$ cat config.mk
export PLATFORM = asap7
export DESIGN_NAME = plot_arbiter
export DESIGN_NICKNAME = d
export VERILOG_FILES = /design/src/rtl/draw_pkg.sv /design/src/rtl/rr_pick.sv /design/src/rtl/plot_arbiter.sv
export SDC_FILE = /design/constraint.sdc
export NUM_CORES = 1
export LEC_CHECK = 0
export BUFFER_PORTS_ARGS = -buffer_cell BUFx2_ASAP7_75t_R
export CORE_UTILIZATION = 50
export CORNER = WC
export DETAILED_ROUTE_END_ITERATION = 16
export PLACE_DENSITY = 0.88
export SYNTH_ARGS = -nofsm -noshare
export SYNTH_HDL_FRONTEND = slang
export SYNTH_SLANG_ARGS = --single-unit
$ cat constraint.sdc
# times in ps, capacitances in fF
create_clock -name clk -period 1460 [get_ports clk]
set_clock_uncertainty 20 [all_clocks]
set_input_delay 219 -clock clk [delete_from_list [all_inputs] [get_ports clk]]
set_output_delay 219 -clock clk [all_outputs]
set_load 3 [all_outputs]
$ cat src/rtl/draw_pkg.sv
`default_nettype none
// ============================================================================
// Module : draw_pkg
// Brief  : Shared drawing constants, colours and arbiter state encoding.
// Rev    : 1.0  initial release
// ============================================================================
package draw_pkg;

    localparam int X_W      = 8;
    localparam int Y_W      = 7;
    localparam int C_W      = 3;
    localparam int SCREEN_W = 160;
    localparam int SCREEN_H = 120;

    localparam logic [C_W-1:0] BLACK = 3'b000;
    localparam logic [C_W-1:0] WHITE = 3'b111;

    typedef enum logic {
        ARB    = 1'b0,
        LOCKED = 1'b1
    } arb_state_t;

endpackage : draw_pkg
`default_nettype wire

$ cat src/rtl/rr_pick.sv
`default_nettype none
// ============================================================================
// Module : rr_pick
// Brief  : Combinational round-robin selector; first set request from i_ptr.
// Rev    : 1.0  initial release
// ============================================================================
module rr_pick #(
    parameter int N = 3
) (
    input  logic [N-1:0]         i_req,
    input  logic [$clog2(N)-1:0] i_ptr,
    output logic [N-1:0]         o_gnt,
    output logic [$clog2(N)-1:0] o_idx
);

    localparam int IW = $clog2(N);

    logic w_found;

    always_comb begin
        o_gnt   = '0;
        o_idx   = '0;
        w_found = 1'b0;
        for (int k = 0; k < N; k++) begin
            int w_i;
            w_i = (int'(i_ptr) + k) % N;
            if (!w_found && i_req[w_i]) begin
                w_found    = 1'b1;
                o_gnt[w_i] = 1'b1;
                o_idx      = IW'(w_i);
            end
        end
    end

endmodule : rr_pick
`default_nettype wire

$ cat src/rtl/plot_arbiter.sv
`default_nettype none
// ============================================================================
// Module : plot_arbiter
// Brief  : Round-robin framebuffer write-port arbiter with locked bursts.
//          Optional screen clipping when PLOT_ARB_CLIP_EN is defined.
// Rev    : 1.0  initial release
// ============================================================================
module plot_arbiter #(
    parameter int NUM_REQ   = 3,
    parameter int X_W       = draw_pkg::X_W,
    parameter int Y_W       = draw_pkg::Y_W,
    parameter int C_W       = draw_pkg::C_W,
    parameter int MAX_BURST = 16,
    parameter int X_MAX     = draw_pkg::SCREEN_W,
    parameter int Y_MAX     = draw_pkg::SCREEN_H
) (
    input  logic                       clk,
    input  logic                       reset,
    input  logic [NUM_REQ-1:0]         req,
    input  logic [NUM_REQ-1:0]         lock,
    input  logic [NUM_REQ*X_W-1:0]     req_x,
    input  logic [NUM_REQ*Y_W-1:0]     req_y,
    input  logic [NUM_REQ*C_W-1:0]     req_color,
    output logic [NUM_REQ-1:0]         gnt,
    output logic [X_W-1:0]             x,
    output logic [Y_W-1:0]             y,
    output logic [C_W-1:0]             color_draw,
    output logic                       plot,
    output logic                       locked,
    output logic [$clog2(NUM_REQ)-1:0] owner
);

    import draw_pkg::*;

    localparam int PW = $clog2(NUM_REQ);
    localparam int BW = $clog2(MAX_BURST + 1);
    localparam logic [X_W:0] c_X_LIM = (X_W+1)'(X_MAX);
    localparam logic [Y_W:0] c_Y_LIM = (Y_W+1)'(Y_MAX);

    arb_state_t        r_state;
    logic [PW-1:0]     r_ptr;
    logic [PW-1:0]     r_owner;
    logic [BW-1:0]     r_burst;
    logic [X_W-1:0]    r_x;
    logic [Y_W-1:0]    r_y;
    logic [C_W-1:0]    r_color;
    logic              r_plot;

    logic [NUM_REQ-1:0] w_rr_gnt;
    logic [PW-1:0]      w_rr_idx;
    logic [NUM_REQ-1:0] w_gnt;
    logic [PW-1:0]      w_sel;
    logic [PW-1:0]      w_ptr_next;
    logic [X_W-1:0]     w_sel_x;
    logic [Y_W-1:0]     w_sel_y;
    logic [C_W-1:0]     w_sel_c;
    logic               w_any;
    logic               w_oob;
    logic               w_clip;
    logic               w_last;

    rr_pick #(.N(NUM_REQ)) u_pick (
        .i_req (req),
        .i_ptr (r_ptr),
        .o_gnt (w_rr_gnt),
        .o_idx (w_rr_idx)
    );

    // In LOCKED only the owner may be granted; everyone else waits.
    always_comb begin
        w_gnt = '0;
        w_sel = w_rr_idx;
        if (!reset) begin
            if (r_state == ARB) begin
                w_gnt = w_rr_gnt;
            end else begin
                w_gnt[r_owner] = req[r_owner];
                w_sel          = r_owner;
            end
        end
    end

    assign w_any      = |w_gnt;
    assign w_sel_x    = req_x[int'(w_sel)*X_W +: X_W];
    assign w_sel_y    = req_y[int'(w_sel)*Y_W +: Y_W];
    assign w_sel_c    = req_color[int'(w_sel)*C_W +: C_W];
    assign w_oob      = ({1'b0, w_sel_x} >= c_X_LIM) || ({1'b0, w_sel_y} >= c_Y_LIM);
    assign w_last     = (r_burst == BW'(MAX_BURST - 1));
    assign w_ptr_next = (w_rr_idx == PW'(NUM_REQ - 1)) ? '0 : w_rr_idx + 1'b1;

`ifdef PLOT_ARB_CLIP_EN
    assign w_clip = w_oob;
`else
    // Range check stays elaborated but never suppresses a write.
    assign w_clip = w_oob & 1'b0;
`endif

    always_ff @(posedge clk) begin
        if (reset) begin
            r_state <= ARB;
            r_ptr   <= '0;
            r_owner <= '0;
            r_burst <= '0;
            r_x     <= '0;
            r_y     <= '0;
            r_color <= '0;
            r_plot  <= 1'b0;
        end else begin
            r_plot <= w_any & ~w_clip;
            if (w_any && !w_clip) begin
                r_x     <= w_sel_x;
                r_y     <= w_sel_y;
                r_color <= w_sel_c;
            end
            case (r_state)
                ARB: begin
                    if (w_any) begin
                        r_ptr   <= w_ptr_next;
                        r_owner <= w_rr_idx;
                        if (lock[w_rr_idx]) begin
                            r_state <= LOCKED;
                            r_burst <= BW'(1);
                        end
                    end
                end
                LOCKED: begin
                    // Burst counter runs even when the owner idles.
                    r_burst <= r_burst + 1'b1;
                    if (!lock[r_owner] || w_last) begin
                        r_state <= ARB;
                        r_burst <= '0;
                    end
                end
                default: r_state <= ARB;
            endcase
        end
    end

    assign gnt        = w_gnt;
    assign x          = r_x;
    assign y          = r_y;
    assign color_draw = r_color;
    assign plot       = r_plot;
    assign locked     = (r_state == LOCKED);
    assign owner      = r_owner;

endmodule : plot_arbiter
`default_nettype wire

# After elaboration in Yosys (flattened, before gate mapping)
# Index checks and enable logic that the tools add are counted.
[classes] addsub=4 multipliers=2 div_mod_pow=3 magnitude_cmp=9 n_eq_ne=4 shift=3 n_mux=44 n_bitwise=4 n_reduce_logical=13
[op_table] operator="32-bit by 1-bit >= comparator with 1-bit output, second input constant" n=3
[op_table] operator="32-bit by 4-bit < comparator with 1-bit output, second input constant" n=3
[op_table] operator="32-bit by 3-bit modulo with 32-bit output, second input constant" n=2
[op_table] operator="3-bit by 3-bit modulo with 32-bit output, second input constant" n=1
[op_table] operator="24-bit by 6-bit indexed part select with 8-bit output" n=1
[op_table] operator="21-bit by 6-bit indexed part select with 7-bit output" n=1
[op_table] operator="1-bit 2-to-1 mux" n=18
[op_table] operator="3-bit 2-to-1 mux" n=5
[op_table] operator="5-bit 2-to-1 mux" n=3
[op_table] operator="1-bit binary-select mux with 2-bit select" n=6
[op_table] operator="2-bit 2-to-1 mux" n=6
[op_table] operator="5-bit case mux with 2 select lines" n=1
[op_table] operator="9-bit by 5-bit indexed part select with 3-bit output" n=1
[op_table] operator="1-bit demux with 2-bit select" n=4
[op_table] operator="1-bit logical AND" n=6
[op_table] operator="2-bit by 3-bit < comparator with 1-bit output, second input constant" n=2
[op_table] operator="3-bit bitwise OR" n=2
[op_table] operator="5-bit by 1-bit adder with 5-bit output, second input constant" n=1
[op_table] operator="5-bit by 4-bit == test with 1-bit output, second input constant" n=1
[op_table] operator="2-bit by 3-bit multiplier with 5-bit output, second input constant" n=1
[op_table] operator="2-bit by 2-bit multiplier with 4-bit output, second input constant" n=1
[op_table] operator="2-bit AND reduction" n=2
[op_table] operator="2-bit by 1-bit adder with 3-bit output, second input constant" n=1
[op_table] operator="2-bit by 2-bit adder with 3-bit output, second input constant" n=1
[op_table] operator="other kinds (11)" n=13
[totals] regBits=29 out_inout_bits=25 wordCells=94

# Longest topological paths before layout
[logic_depth] word_depth=16 mapped_depth=11 mapped_depth_nobuf=6

# Hierarchy
# A second synthesis with hierarchy kept.
[hier_totals] cells_unflattened=265 area_unflattened_um2=32.338
[by_module_without_submodules] module="plot_arbiter" n_inst=1 cells_per_inst=251 area_per_inst_um2=31.026
[by_module_without_submodules] module="rr_pick" n_inst=1 cells_per_inst=14 area_per_inst_um2=1.312

# Worst setup path before layout
# No wires, ideal clock.
[synth_timing] path_type="input -> output" startpoint="input reset" endpoint="output gnt[0]" t_arrival_ps=451.8 path_slack_ps=769.2 path_stages=5 n_path_buf=1 cell_sequence="BUFx2 INVx1 AND2x2 AND4x1 AO21x1"
[synth_via] elab_chain_cells=1
[synth_lines] element="start, declared" line="plot_arbiter.sv:18" text="input logic reset,"
[synth_lines] element="3-bit 2-to-1 mux" line="plot_arbiter.sv:73" text="if (!reset) begin"
[synth_lines] element="end, declared" line="plot_arbiter.sv:24" text="output logic [NUM_REQ-1:0] gnt,"
# Every way passes these cells.

# Worst setup path in the final report
[layout_timing] startpoint="input reset" endpoint="output gnt[2]"
# The elaborated chain is that of the path after synthesis.

==> impl_metrics.toml <==
[cts]
htreeDepth = 1
clkSlewWorstSetupHoldPaths_ps = 76
clock-sinks = 28
cts_tree = "done"
clock_path_buffers = 2
numCtsBuffers = 3
hold_buffers = 0
root_buffer = "BUFx2"
cts.repair.resized = 0
clock_latency_ps = 79
postCtsSetupBuffers = 0

[detailed_routing]
initialDrtViolationCount = 50
finalWirelength_um = 686
vias = 2569
ant_nets = 0
drc_errors = 0
viasPerCell = 7.32
drt_pass1_iterations = 3
wl_per_cell_um = 1.95

[sta]
final_max_slew_viol_count = 0
hold_viol = 0
min_period_over_period = 0.567
period_needed_ps = 827
fin_tns_setup_ps = 0
fmax_ghz = 1.21
fin_ws_ps = 633
max_slew_margin = 0.0927
finalSetupViolCount = 0
worst_pin_slew_ps = 290
rsz0062_at_grt = "false"
whs_ps = 92.4

[synth]
ys.flop_type = "DFFHQNx1"
avgSynthCellArea_um2 = 0.123
yosys.cell_types.count = 25
synth_area_leaders = "DFFHQNx1 (27%), OA211x2 (15%), AO222x2 (10%), AO21x1 (9.6%), BUFx6f (6.8%)"
synth.cell_area_um2 = 30.2
async_flop_share = 0
yosysTopAreaCellShare = 0.270
ys_top_cells_by_count = "OA211x2 (40), AO21x1 (33), INVx1 (30), DFFHQNx1 (28), AO222x2 (18)"
synth_cells = 246
synth.net_count = 308
yosysMostFrequentCell = "OA211x2"
yosysWarnings = 1
yosys.area.top_type = "DFFHQNx1"
seq_area_frac_synth = 0.270
synth_seq_cells = 28

[critical_path]
critPathMaxFanout = 23
path_class = "in2out"
reg2reg_depth = 7
crit_arrival_ps = 588
critPathSlowestCell = "OAI21x1"
rrSetupSlack_ps = 750
cp.buffers_inverters = 4
startpoint = "reset"
cp_top_family = "buffers and inverters"
cp.required_ps = 1221
crit_cells = 5
cp_cell_sequence = "BUFx2 -> INVx1 -> OAI21x1 -> INVx1 -> BUFx2"
cp-start-kind = "input pin"
crit_path_end = "gnt[2]"
reg2reg_from = "owner[0]"
r2r-end = "x[4]"
critical_path.max_stage_delay_ps = 140
endpoint_kind = "output port"

[global_routing]
grt_overflow = 0
grt_usage = 0.0849
grt_start_max_net_pins = 28
grt_pass1_vias = 2363
grt_pass1_wl_mm = 1.07

[floorplan]
ios = 87
die_h_um = 9.77
chipWidth_um = 9.77
initial_utilization = 0.517
die_area_um2 = 95.5
rows = 28
coreArea_um2 = 58.4

[cells_and_area]
stdcell_count = 351
postLayoutCoreUtil = 0.586
drive_gt1_frac = 0.549
multi_input_area_um2 = 16.4
ff_latch_area_um2 = 8.16
antenna_cells = 0
areaGrowthSynthToFinish_pct = 13.3
fillers = 309
fin_nets = 358

[place]
dp_hpwl_um = 538
pre_cts_slack_ps = 623
io_buffer_count = 86
place_congestion = 0.519
placed_cells = 347

[min_path]
hold_class = "reg2reg"
holdPathStages = 2

[outcome]
status = "complete, no violations"

[run]
drv_cap = 0

[power]
p_per_area_nw_per_um2 = 2010
peakVddDrop_mv = 0.707
leakage_nw = 391
[layout by cell type, fill, tap and decap left out, drive strengths merged]
cell type | Yosys | layout
AND2 | 6 | 6
AND3 | 7 | 7
AND4 | 3 | 3
AO21 | 33 | 33
AO221 | 2 | 2
AO222 | 18 | 18
AO31 | 1 | 1
AOI21 | 2 | 2
AOI211 | 2 | 2
AOI221 | 1 | 1
BUF | 42 | 90
DFFHQN | 28 | 28
INV | 31 | 32
NAND2 | 7 | 7
NOR2 | 8 | 8
OA21 | 4 | 4
OA211 | 40 | 40
OAI21 | 5 | 5
OR3 | 2 | 2
OR4 | 2 | 2
OR5 | 1 | 1
XOR2 | 1 | 1
[area by class of cell]
cell class	count	area share
clock buffers	3	0.00639
well taps	56	0.0477
clock inverters	1	0.00213
repair buffers	87	0.185
multi-input cells	145	0.480
flip-flops and latches	28	0.239
inverters	31	0.0405
[state kept, by name, summed over array words and instances (netlist names)]
| signal | flops |
|---|---|
| r_burst | 5 |
| y | 7 |
| r_ptr | 1 |
| x | 8 |
| plot | 1 |
| color_draw | 3 |
| owner | 2 |
| locked | 1 |
[how the worst min path moves through the flow]
stage / startpoint / to
3_5_place_dp: owner[1] / owner[1]
2_1_floorplan: owner[1] / owner[1]
3_3_place_gp: owner[1] / owner[1]
6_report: color_draw[0] / color_draw[0]
5_1_grt: color_draw[1] / color_draw[1]
4_1_cts: owner[1] / owner[1]
[through the flow]
stage / total power [mW] / instance area (µm²)
2_1_floorplan: 0.0610 / 30.2
3_3_place_gp: 0.0615 / 33.9
3_5_place_dp: 0.0619 / 33.9
4_1_cts: 0.0686 / 34.2
5_1_grt: 0.0707 / 34.2
6_report: 0.0687 / 34.2
[metal layers]
metal,vias to the layer above,wire length [µm],track usage
M1,995,-,-
M2,1320,229,0.173
M3,195,331,0.169
M4,59,70,0.0323
M5,0,55,0.0406
M6,0,0,0
M7,-,0,0
[logic make-up (layout without fill, tap and decap cells)]
| logic type | count (synthesis) | after routing | synth area share |
|---|---|---|---|
| flops | 28 | 28 | 0.270 |
| simple gates | 36 | 36 | 0.108 |
| compound gates | 108 | 108 | 0.431 |
| xor+xnor | 1 | 1 | 0.00531 |
| buf+inv | 73 | 122 | 0.186 |
[power by group]
group	total, mW	leakage, nW	internal (mW)	switching [mW]
sequential	0.0267	77.2	0.0241	0.00254
combinational	0.0345	310	0.0173	0.0169
clock	0.00745	3.89	0.00194	0.00551
[worst reg2reg max path, stage delays in order, from the launching register on]
cell,delay [ps]
DFFHQNx1,141
INVx3,40
AO221x1,136
OAI21x1,58
AOI211x1,27
BUFx2,81
NAND2x1,111
OA211x2,77
No activity file was read; power rests on OpenSTA's default activity.
